**config.mk**
```make
export PLATFORM = ihp-sg13g2
export DESIGN_NAME = bram_rr_arbiter
export DESIGN_NICKNAME = d
export VERILOG_FILES = /design/src/rtl/bram_arb_pkg.sv /design/src/rtl/rr_grant.sv /design/src/rtl/bram_rr_arbiter.sv
export SDC_FILE = /design/constraint.sdc
export NUM_CORES = 1
export LEC_CHECK = 0
export ABC_AREA = 1
export BUFFER_PORTS_ARGS = -buffer_cell sg13g2_buf_2
export CORE_AREA = 20 20 136 150
export DETAILED_ROUTE_END_ITERATION = 12
export DIE_AREA = 0 0 156 170
export GPL_TIMING_DRIVEN = 0
export HOLD_SLACK_MARGIN = 0.05
export PLACE_DENSITY_LB_ADDON = 0.12
export SKIP_CTS_REPAIR_TIMING = 1
export SLEW_MARGIN = 0
export SYNTH_ARGS = -nofsm -noshare
export SYNTH_HDL_FRONTEND = slang
export SYNTH_SLANG_ARGS = --single-unit
```
**constraint.sdc**
```tcl
create_clock -name ACLK -period 1.1 [get_ports ACLK]
set_input_delay 0.055 -clock ACLK [delete_from_list [all_inputs] [get_ports ACLK]]
set_output_delay 0.055 -clock ACLK [all_outputs]
set_load 0.05 [all_outputs]
```
**src/rtl/bram_arb_pkg.sv**
```systemverilog
// Shared types and helpers for the round-robin BRAM port arbiter.
// Tags carry enough id bits for the largest supported requester count (8).
package bram_arb_pkg;

  localparam int unsigned MAX_REQ  = 8;
  localparam int unsigned TAG_ID_W = 3;

  typedef struct packed {
    logic                valid;
    logic [TAG_ID_W-1:0] id;
    logic                is_read;
  } tag_t;

  localparam int unsigned TAG_W = $bits(tag_t);

  function automatic int unsigned clog2(input int unsigned n);
    int unsigned r;
    r = 0;
    for (int unsigned i = 0; i < 32; i++) begin
      if ((32'd1 << i) < n) r = i + 1;
    end
    return r;
  endfunction

  function automatic int unsigned addr_lsb(input int unsigned data_w);
    return clog2(data_w / 8);
  endfunction

endpackage

```
**src/rtl/rr_grant.sv**
```systemverilog
// Combinational rotate-priority encoder: searches i_valid starting just after
// i_last, wrapping, and returns the first hit as one-hot grant plus binary id.
module rr_grant #(
  parameter int unsigned NUM_REQ = 2,
  parameter int unsigned ID_W    = 1
) (
  input  logic [NUM_REQ-1:0] i_valid,
  input  logic [ID_W-1:0]    i_last,
  output logic [NUM_REQ-1:0] o_grant,
  output logic [ID_W-1:0]    o_id
);

  logic            w_found;
  logic [ID_W-1:0] w_idx;

  always_comb begin
    o_grant = '0;
    o_id    = '0;
    w_found = 1'b0;
    w_idx   = '0;
    for (int unsigned k = 1; k <= NUM_REQ; k++) begin
      w_idx = ID_W'((32'(i_last) + k) % NUM_REQ);
      if (!w_found && i_valid[w_idx]) begin
        w_found        = 1'b1;
        o_grant[w_idx] = 1'b1;
        o_id           = w_idx;
      end
    end
  end

endmodule

```
**src/rtl/bram_rr_arbiter.sv**
```systemverilog
// Round-robin arbiter sharing one native BRAM port among NUM_REQ requesters,
// with a tag shift register that routes each completion back to its requester.
module bram_rr_arbiter
  import bram_arb_pkg::*;
#(
  parameter int unsigned NUM_REQ = 2,
  parameter int unsigned ADDR_W  = 32,
  parameter int unsigned DATA_W  = 32,
  parameter int unsigned RD_LAT  = 1
) (
  input  logic                         ACLK,
  input  logic                         ARESETn,
  input  logic [NUM_REQ-1:0]           req_valid,
  output logic [NUM_REQ-1:0]           req_ready,
  input  logic [NUM_REQ-1:0]           req_we,
  input  logic [NUM_REQ*ADDR_W-1:0]    req_addr,
  input  logic [NUM_REQ*DATA_W-1:0]    req_wdata,
  input  logic [NUM_REQ*DATA_W/8-1:0]  req_wstrb,
  output logic [NUM_REQ-1:0]           rsp_valid,
  output logic [DATA_W-1:0]            rsp_rdata,
  output logic [$clog2(NUM_REQ)-1:0]   grant_id,
  output logic                         bram_en,
  output logic [DATA_W/8-1:0]          bram_we,
  output logic [ADDR_W-1:0]            bram_addr,
  output logic [DATA_W-1:0]            bram_din,
  input  logic [DATA_W-1:0]            bram_dout
);

  localparam int unsigned ID_W     = clog2(NUM_REQ);
  localparam int unsigned STRB_W   = DATA_W / 8;
  localparam int unsigned ADDR_LSB = addr_lsb(DATA_W);
  localparam logic [ADDR_W-1:0] ADDR_MASK = ~((ADDR_W'(1) << ADDR_LSB) - ADDR_W'(1));

  logic [NUM_REQ-1:0] w_grant;
  logic [ID_W-1:0]    w_id;
  logic               w_accept;
  logic               w_sel_we;
  logic [ADDR_W-1:0]  w_sel_addr;
  logic [DATA_W-1:0]  w_sel_wdata;
  logic [STRB_W-1:0]  w_sel_wstrb;
  tag_t               w_tag_in;
  tag_t               w_tag_out;

  logic               r_bram_en;
  logic [STRB_W-1:0]  r_bram_we;
  logic [ADDR_W-1:0]  r_bram_addr;
  logic [DATA_W-1:0]  r_bram_din;
  logic [ID_W-1:0]    r_rr_last;
  logic [ID_W-1:0]    r_grant_id;
  tag_t [RD_LAT:0]    r_tag;

  rr_grant #(
    .NUM_REQ (NUM_REQ),
    .ID_W    (ID_W)
  ) u_rr_grant (
    .i_valid (req_valid),
    .i_last  (r_rr_last),
    .o_grant (w_grant),
    .o_id    (w_id)
  );

  assign w_accept    = |w_grant;
  assign w_sel_we    = req_we[w_id];
  assign w_sel_addr  = req_addr[w_id*ADDR_W +: ADDR_W];
  assign w_sel_wdata = req_wdata[w_id*DATA_W +: DATA_W];
  assign w_sel_wstrb = req_wstrb[w_id*STRB_W +: STRB_W];

  always_comb begin
    w_tag_in              = '0;
    w_tag_in.valid        = w_accept;
    w_tag_in.id[ID_W-1:0] = w_id;
    w_tag_in.is_read      = ~w_sel_we;
  end

  always_ff @(posedge ACLK or negedge ARESETn) begin
    if (!ARESETn) begin
      r_bram_en   <= 1'b0;
      r_bram_we   <= '0;
      r_bram_addr <= '0;
      r_bram_din  <= '0;
      r_rr_last   <= ID_W'(NUM_REQ - 1);
      r_grant_id  <= '0;
      r_tag       <= '0;
    end else begin
      r_bram_en <= w_accept;
      r_bram_we <= (w_accept && w_sel_we) ? w_sel_wstrb : '0;
      r_tag     <= {r_tag[RD_LAT-1:0], w_tag_in};
      if (w_accept) begin
        r_bram_addr <= w_sel_addr & ADDR_MASK;
        r_bram_din  <= w_sel_wdata;
        r_rr_last   <= w_id;
        r_grant_id  <= w_id;
      end
    end
  end

  // Oldest stage lines up with the cycle the BRAM presents read data.
  assign w_tag_out = r_tag[RD_LAT];

  always_comb begin
    rsp_valid = '0;
    for (int unsigned i = 0; i < NUM_REQ; i++) begin
      rsp_valid[i] = w_tag_out.valid && (w_tag_out.id == TAG_ID_W'(i));
    end
  end

  assign rsp_rdata = (w_tag_out.valid && w_tag_out.is_read) ? bram_dout : '0;
  assign req_ready = w_grant;
  assign grant_id  = r_grant_id;
  assign bram_en   = r_bram_en;
  assign bram_we   = r_bram_we;
  assign bram_addr = r_bram_addr;
  assign bram_din  = r_bram_din;

endmodule

```
==> results of run 1 <==
## Yosys cell counts, types with 2 or more instances
library cell	n
nand2b_1	20
inv_1	25
buf_2	17
dfrbpq_1	74
inv_2	3
buf_1	8
nor2b_1	37
nand2_1	198
nand2_2	7
nand3_1	48
o21ai_1	21
buf_8	2
## area by class of cell
class	count	share of cell area [%]
Timing Repair Buffer	451	42.8
Clock inverter	6	0.257
Inverter	28	1.27
Tie cell	2	0.114
Sequential cell	74	28.5
Multi-Input combinational cell	332	21.7
Clock buffer	17	3.08
Buffer	27	2.26
## worst register-to-register path: cells and delay by family (launching register included)
| family | cells | stage delay [ns] |
|---|---|---|
| buffers and inverters | 3 | 0.35 |
| flip-flops | 1 | 0.19 |
| AND/OR/NAND/NOR | 5 | 0.44 |
## flip-flops by register name, summed over array words and instances (netlist names)
signal / cells
r_rr_last: 1
grant_id: 1
bram_we: 4
r_tag: 6
bram_addr: 30
bram_din: 32
## per-layer routing
layer   GRT usage [%]  vias to the layer above  wire length, µm
Metal1              -                     2435                -
Metal2           25.0                     2622            14900
Metal3           17.3                      363            12500
Metal4          0.122                        0             2430
Metal5              0                        -                0
## power by group through the flow
stage                     combinational, W  clock (W)  sequential [W]
after floorplan                   0.000587          0         0.00462
after global placement             0.00175          0         0.00412
after detailed placement           0.00183          0         0.00412
after CTS                          0.00183    0.00188         0.00409
after global routing               0.00252    0.00199         0.00413
final                              0.00241    0.00186         0.00411
## how the worst max path moves through the flow
| stage | end | slack [ns] | depth (start not counted) |
|---|---|---|---|
| 6_report | rsp_rdata[14] | -0.04 | 5 |
| 5_1_grt | rsp_rdata[14] | -0.07 | 5 |
| 4_1_cts | req_ready[1] | -0.28 | 7 |
| 3_5_place_dp | bram_addr[19]$_DFFE_PN0P_ | -0.22 | 10 |
| 3_3_place_gp | bram_din[25]$_DFFE_PN0P_ | -0.13 | 1 |
| 2_1_floorplan | rsp_rdata[0] | 0.28 | 3 |
## stage by stage
stage               setup TNS, ns  hold WS, ns  setup WS, ns
finish                    -0.0800       0.0579       -0.0378
global route                -1.05       0.0754       -0.0733
CTS                         -4.96       -0.156        -0.275
detailed placement          -9.50        0.184        -0.223
global placement            -7.94        0.185        -0.135
floorplan                       0        0.152         0.283
## logic make-up (layout without fill, tap and decap cells)
kind of cell / after synthesis / after routing / synth area share, %
flip-flops: 74 / 74 / 53.8
other: 1 / 2 / 0.108
buffers and inverters: 56 / 529 / 6.41
AO/OA/AOI/OAI: 22 / 22 / 3.02
AND/OR/NAND/NOR: 310 / 310 / 36.6
==> run metrics, run 1 <==
vias in the first global route=4,088; synth top area cells=dfrbpq_1, nand2_1, nand3_1; most frequent cells in the layout=buf_2, nand2_1, dlygate4sd3_1; Pleak=275 nW; mapped cell area=0.00673 mm²; RSZ-0062 raised after global routing=true; relative slew slack=89.4%; Final Non-Filler Cells=937; Cells after Synth=463; final count of hold timing violations=0; deepest clock path buffer count=2; Psw=0.00228 W; Synth area leader=dfrbpq_1; Seq/Total Area, Yosys=53.8%; WP data arrival=1.08 ns; crit start category=flip-flop; commonest non-fill, non-tap cell in the layout=buf_2; FF-to-FF Start=r_rr_last$_DFFE_PN1P_; Pre-antenna DRT Iters=5; switching part of the total=27.2%; crit path cell chain=nand2_2, buf_2, buf_4, nor2b_2, buf_8; P per Cell Area=660 mW/mm²; CP bufs+invs=3; Yosys cell types=15; drt drc=0; worst-margin pin slew=0.266 ns; Die Footprint=0.0265 mm²; Avg Cell Area, Syn=14.5 µm²; Slew Limit Fails=0; worst vdd ir=24.5 mV; initial core utilization=46.7%; CTS buffer count=17; worst endpoint required time=1.04 ns; critical path's slowest cell=dfrbpq_1; clock-pin slew on the worst setup and hold paths=0.03 ns; FF-to-FF setup slack=-0.01 ns; final worst path period need=1.14 ns; post-DP HPWL=18.0 mm; fin area=0.0127 mm²; largest net degree at the start of global routing=17; Sequential Area=0.00363 mm²; Core Box Area=0.0144 mm²; GPL Wtd Cong=0.579; Logic pwr share=28.8%; status=complete, but fails checks; ys flop type=dfrbpq_1; violated checks=max-fanout violations, negative setup slack; HP Class=in -> reg; CTS H-tree lvls=4; Iter 0 DRT Violations=399; Worst-Skew Late Latency=0.33 ns; fillers=406; part of the power in registers=49.0%; top-area cell type share of the netlist area=53.8%; layout cell share with drive strength beyond 1=38.0%; IO Pins=280; Final nets=1,107; Die X-Extent=156 µm; worst hold path stage count=5; area of the multi-input gates=0.00276 mm²; Port Buf Inserts=272; reg2reg end=bram_din[6]$_DFFE_PN0P_; Finished Core Util=88.1%; setup violators final=7; ANT nets after route=0; WL final=29.9 mm; CP delay by family, top=buffers and inverters; crit path from=r_tag[9]$_DFF_PN0_; initial antenna violation count=0; Cell Area, Placed=0.00948 mm²; Design Power=0.00839 W; Ys Warns=1; critical path's largest stage delay=0.21 ns; Hold Path Origin=req_valid[0]; CTS tree=done; Clk pwr share=22.2%; Max Cap Viol=0; Sink Count=74; Layout area overhead=88.7%; Wirelength per Cell=31.9 µm; Crit. End Element=primary output; Via density=5.78; first-pass GRT wire length=30.3 mm; final setup margin=-0.0378 ns; GR Overflow Total=0; Reg2Reg Depth=8; CP Class=reg -> out; max-fanout violation count=1; Yosys reg bits=74; clock skew=0.00611 ns; die height=170 µm; DP Cell Count=774; CTS Root Buffer Type=buf_4; DR vias=5,420; Worst Hold Endpoint=bram_din[10]$_DFFE_PN0P_; # Taps=0; Max Fclk=879 MHz; Antenna Cells=0; CP Max Fanout=8; Period Utilization, post-route=103%; GRT Overall Usage=10.4%; Int Power=0.00611 W; Cell Rows=33
Power figures use the tool's default switching activity.
==> run 2: changes to the inputs <==
==> constraint.sdc (replaced) <==
create_clock -name ACLK -period 1.1 [get_ports ACLK]
set_input_delay 0.055 -clock ACLK [delete_from_list [all_inputs] [get_ports ACLK]]
set_output_delay 0.055 -clock ACLK [all_outputs]
set_load 0.01 [all_outputs]
==> run 2 against run 1 <==
  * The flow finishes with violations (max-fanout violations)
  * Routed wire length down 13%
  * Flip-flop and latch count unchanged
  * First-iteration DRC count down 29%
  * Combinational power down 32%
  * Critical path depth unchanged
  * Die area unchanged
  * Total power down 9.6%
  * Register-to-register slack better by 0.04 ns
==> run metrics, run 2 (synthesis gave the netlist of run 1 again) <==
vias in the first global route=4,088; relative slew slack=89.5%; largest net degree at the start of global routing=17; worst-margin pin slew=0.264 ns; HP Class=in -> reg; GPL Wtd Cong=0.579; final worst path period need=1.09 ns; ANT nets after route=0; Cell Area, Placed=0.00948 mm²; fillers=465; Final nets=1,108; Via density=5.25; Period Utilization, post-route=99.2%; initial antenna violation count=0; Cell Rows=33; DR vias=4,928; CTS Root Buffer Type=buf_4; P per Cell Area=617 mW/mm²; CTS buffer count=17; GRT Overall Usage=10.4%; drt drc=0; commonest non-fill, non-tap cell in the layout=buf_2; critical path's largest stage delay=0.20 ns; fin area=0.0123 mm²; Die X-Extent=156 µm; clock-pin slew on the worst setup and hold paths=0.04 ns; layout cell share with drive strength beyond 1=35.0%; Hold Slack=0.0794 ns; WP data arrival=1.04 ns; first-pass GRT wire length=30.3 mm; WL final=25.9 mm; Antenna Cells=0; clock skew=0.00514 ns; Pre-antenna DRT Iters=4; worst endpoint required time=1.04 ns; initial core utilization=46.7%; Layout area overhead=82.6%; CTS tree=done; Core Box Area=0.0144 mm²; Crit. End Element=primary output; Iter 0 DRT Violations=282; number of flip-flops in the largest register=32; RSZ-0062 raised after global routing=true; die height=170 µm; # Taps=0; Design Power=0.00758 W; deepest clock path buffer count=2; Metal4 wire len=1.39 mm; CTS H-tree lvls=4; area of the multi-input gates=0.00267 mm²; post-DP HPWL=18.0 mm; Port Buf Inserts=272; Worst-Skew Late Latency=0.33 ns; Routed Metal2 length=13.1 mm; Sink Count=74; final count of hold timing violations=0; CP Max Fanout=8; setup violators final=0; crit path cell chain=nand2_2, buf_1, buf_4, nor2b_1, buf_2; GR Overflow Total=0; crit start category=flip-flop; worst vdd ir=14.8 mV; Max Cap Viol=0; violated checks=max-fanout violations; Metal3 WL=11.4 mm; max-fanout violation count=1; critical path's slowest cell=dfrbpq_1; Pleak=280 nW; Wirelength per Cell=27.6 µm; Fin Setup TNS=0 ns; IO Pins=280; status=complete, but fails checks; Slew Limit Fails=0; Sequential Area=0.00363 mm²; CP Class=reg -> out; Max Fclk=916 MHz; Die Footprint=0.0265 mm²; most frequent cells in the layout=buf_2, nand2_1, dlygate4sd3_1
run 2: cell types whose count changed in the layout (fill, tap and decap cells not counted):
cell | before | now
buf_2 | 269 | 291
nor2b_1 | 13 | 37
buf_8 | 46 | 19
buf_4 | 5 | 4
buf_16 | 0 | 2
nor2b_2 | 24 | 0
buf_1 | 38 | 43
run 2: area by class of cell:
cell class	instances	share of cell area, %
plain buffers	28	2.61
clock buffers	17	3.19
clock inverters	6	0.266
inverters	28	1.31
multi-input cells	332	21.7
flip-flops and latches	74	29.5
tie cells	2	0.118
repair buffers	451	41.3
run 2: power by group:
group | internal, W | switching, W
clock | 0.00111 | 0.000744
sequential | 0.00399 | 0.000106
combinational | 0.000902 | 0.000728
run 2: per-stage QoR:
step,utilization (%),setup slack [ns],std cells
global placement,63.8,-0.135,736
global route,85.2,-0.0737,938
detailed placement,65.7,-0.223,774
finish,85.2,0.00858,938
floorplan,-,0.368,464
CTS,68.7,-0.214,797
run 2: final timing paths:
| check | startpoint | end | slack, ns | depth (start not counted) |
|---|---|---|---|---|
| hold reg to reg | r_tag[1]$_DFF_PN0_ | r_tag[6]$_DFF_PN0_ | 0.19 | 0 |
| max in group asynchronous | ARESETn | bram_din[11]$_DFFE_PN0P_ | 0.28 | 5 |
| setup reg to reg | r_rr_last$_DFFE_PN1P_ | bram_addr[30]$_DFFE_PN0P_ | 0.03 | 9 |
| hold / removal | req_we[0] | bram_we[1]$_DFF_PN0_ | 0.08 | 5 |
| setup / recovery | r_tag[9]$_DFF_PN0_ | rsp_rdata[25] | 0.009 | 5 |
| min in group asynchronous | ARESETn | bram_din[31]$_DFFE_PN0P_ | 0.21 | 3 |
run 2: per-layer routing:
layer | GRT usage [%] | share of wire, % | vias to the layer above
Metal1 | - | - | 2433
Metal2 | 25.0 | 50 | 2271
Metal3 | 17.3 | 44 | 224
Metal4 | 0.122 | 5.3 | 0
Metal5 | 0 | 0 | -
run 2: worst max-delay path, delay by kind of cell, from the launching register on:
family | cells | cell delay, ns
AND/OR/NAND/NOR | 2 | 0.18
flip-flops | 1 | 0.20
buffers and inverters | 3 | 0.32
==> run 3: changes to the inputs <==
--- a/config.mk
+++ b/config.mk
@@ -13,6 +13,7 @@
 export GPL_TIMING_DRIVEN = 0
 export HOLD_SLACK_MARGIN = 0.05
 export PLACE_DENSITY_LB_ADDON = 0.12
+export REMOVE_ABC_BUFFERS = 1
 export SKIP_CTS_REPAIR_TIMING = 1
 export SLEW_MARGIN = 0
 export SYNTH_ARGS = -nofsm -noshare
==> run 3 against run 2 <==
  * The run ends with max-fanout violations, negative setup slack unresolved
  * Count of clock-buffer cells in the layout is the same
  * First-iteration DRC count grew 9.6%
  * Combinational power grew 4%
  * Clock power is essentially flat
  * Critical path type is now reg -> reg
  * Critical endpoint is now bram_din[1]$_DFFE_PN0P_
==> run metrics, run 3 (synthesis gave the netlist of run 1 again) <==
crit path from=r_rr_last$_DFFE_PN1P_; Pre-antenna DRT Iters=4; Metal3 usage=18.2%; GPL Wtd Cong=0.602; post-DP HPWL=18.3 mm; FF-to-FF setup slack=-0.02 ns; Die Footprint=0.0265 mm²; critical path's slowest cell=buf_1; FF-to-FF Start=r_rr_last$_DFFE_PN1P_; CTS tree=done; CP bufs+invs=3; crit path cell chain=inv_1, nand2_2, nand2_2, buf_1, buf_1, nand2b_1, nand2_1, nand2_1; Core Box Area=0.0144 mm²; max-fanout violation count=1; end point of the critical path=bram_din[1]$_DFFE_PN0P_; relative slew slack=90.3%; largest net degree at the start of global routing=17; ANT nets after route=0; fillers=467; Period Utilization, post-route=102%; worst-margin pin slew=0.242 ns; GR Layer Usage Metal4=0%; Crit. End Element=flip-flop; final setup margin=-0.0190 ns; clock-pin slew on the worst setup and hold paths=0.03 ns; gr busiest metal=Metal2; final count of hold timing violations=0; deepest clock path buffer count=2; violated checks=max-fanout violations, negative setup slack; Final Non-Filler Cells=931; Max Fclk=894 MHz; Wirelength per Cell=31.4 µm; Die X-Extent=156 µm; Cell Area, Placed=0.00937 mm²; Cell Rows=33; number of flip-flops in the largest register=32; layout cell share with drive strength beyond 1=35.9%; critical path's largest stage delay=0.21 ns; die height=170 µm; Reg2Reg Depth=8; GR Overflow Total=0; Worst-Skew Late Latency=0.33 ns; WP data arrival=1.33 ns; CP Max Fanout=8; first-pass GRT wire length=31.1 mm; drt drc=0; Iter 0 DRT Violations=309; Antenna Cells=0; HP Class=in -> async; # Taps=0; final worst path period need=1.12 ns; status=complete, but fails checks; fin area=0.0123 mm²; Sink Count=74; DP Cell Count=768; crit start category=flip-flop; GR Metal2 Demand/Resource=26.2%; initial core utilization=46.7%; CTS buffer count=17; Slew Limit Fails=0; worst endpoint required time=1.31 ns; IO Pins=280; Pleak=279 nW; GRT Overall Usage=10.9%; Final nets=1,101; CP Class=reg -> reg; WL final=29.2 mm; Via density=5.64; most frequent cells in the layout=buf_2, nand2_1, dlygate4sd3_1; vias in the first global route=4,258; initial antenna violation count=0; CTS H-tree lvls=4; worst vdd ir=15.5 mV; CP delay by family, top=simple AND/OR/NAND/NOR gates; Layout area overhead=82.8%; commonest non-fill, non-tap cell in the layout=buf_2; reg2reg end=bram_din[1]$_DFFE_PN0P_; DR vias=5,249; CTS Root Buffer Type=buf_4; WP depth=8; clock skew=0.00379 ns; P per Cell Area=622 mW/mm²; Max Cap Viol=0; setup violators final=2; Port Buf Inserts=273
run 3: area by class of cell:
type	instances	area, µm²	area share, %
clock buffers	17	392	3.18
clock inverters	6	32.7	0.265
inverters	28	161	1.31
multi-input cells	332	2690	21.8
flip-flops and latches	74	3630	29.5
tie cells	2	14.5	0.118
repair buffers	472	5390	43.8
run 3: routing by layer:
metal	wire (µm)	vias to the layer above
Metal1	-	2425
Metal2	15000	2525
Metal3	12100	297
Metal4	2120	2
Metal5	7	-
run 3: how the worst min path moves through the flow:
| stage | startpoint | endpoint | cells past startpoint |
|---|---|---|---|
| finish | ARESETn | r_tag[6]$_DFF_PN0_ | 2 |
| global route | ARESETn | r_tag[6]$_DFF_PN0_ | 2 |
| CTS | req_wdata[23] | bram_din[23]$_DFFE_PN0P_ | 3 |
| detailed placement | r_tag[1]$_DFF_PN0_ | r_tag[6]$_DFF_PN0_ | 0 |
| global placement | r_tag[0]$_DFF_PN0_ | r_tag[5]$_DFF_PN0_ | 0 |
| floorplan | req_valid[1] | r_rr_last$_DFFE_PN1P_ | 1 |
run 3: power by group:
group | switching, W | total, W | internal, W
logic | 0.000781 | 0.00169 | 0.000905
registers | 0.000116 | 0.00411 | 0.00399
clock network | 0.000747 | 0.00186 | 0.00111
total | 0.00164 | 0.00765 | 0.00601
run 3: stage by stage:
step           utilization, %  total power (W)  hold slack, ns  setup TNS (ns)  worst slack (ns)
5_1_grt                  85.3          0.00791          0.0579          -0.857           -0.0784
6_report                 85.3          0.00765          0.0564         -0.0216           -0.0190
3_5_place_dp             64.9          0.00533           0.184          -23.34            -0.491
2_1_floorplan               -          0.00457           0.129               0             0.141
4_1_cts                  67.9          0.00716          -0.103           -9.26            -0.463
3_3_place_gp             62.0          0.00523           0.184          -20.55            -0.220
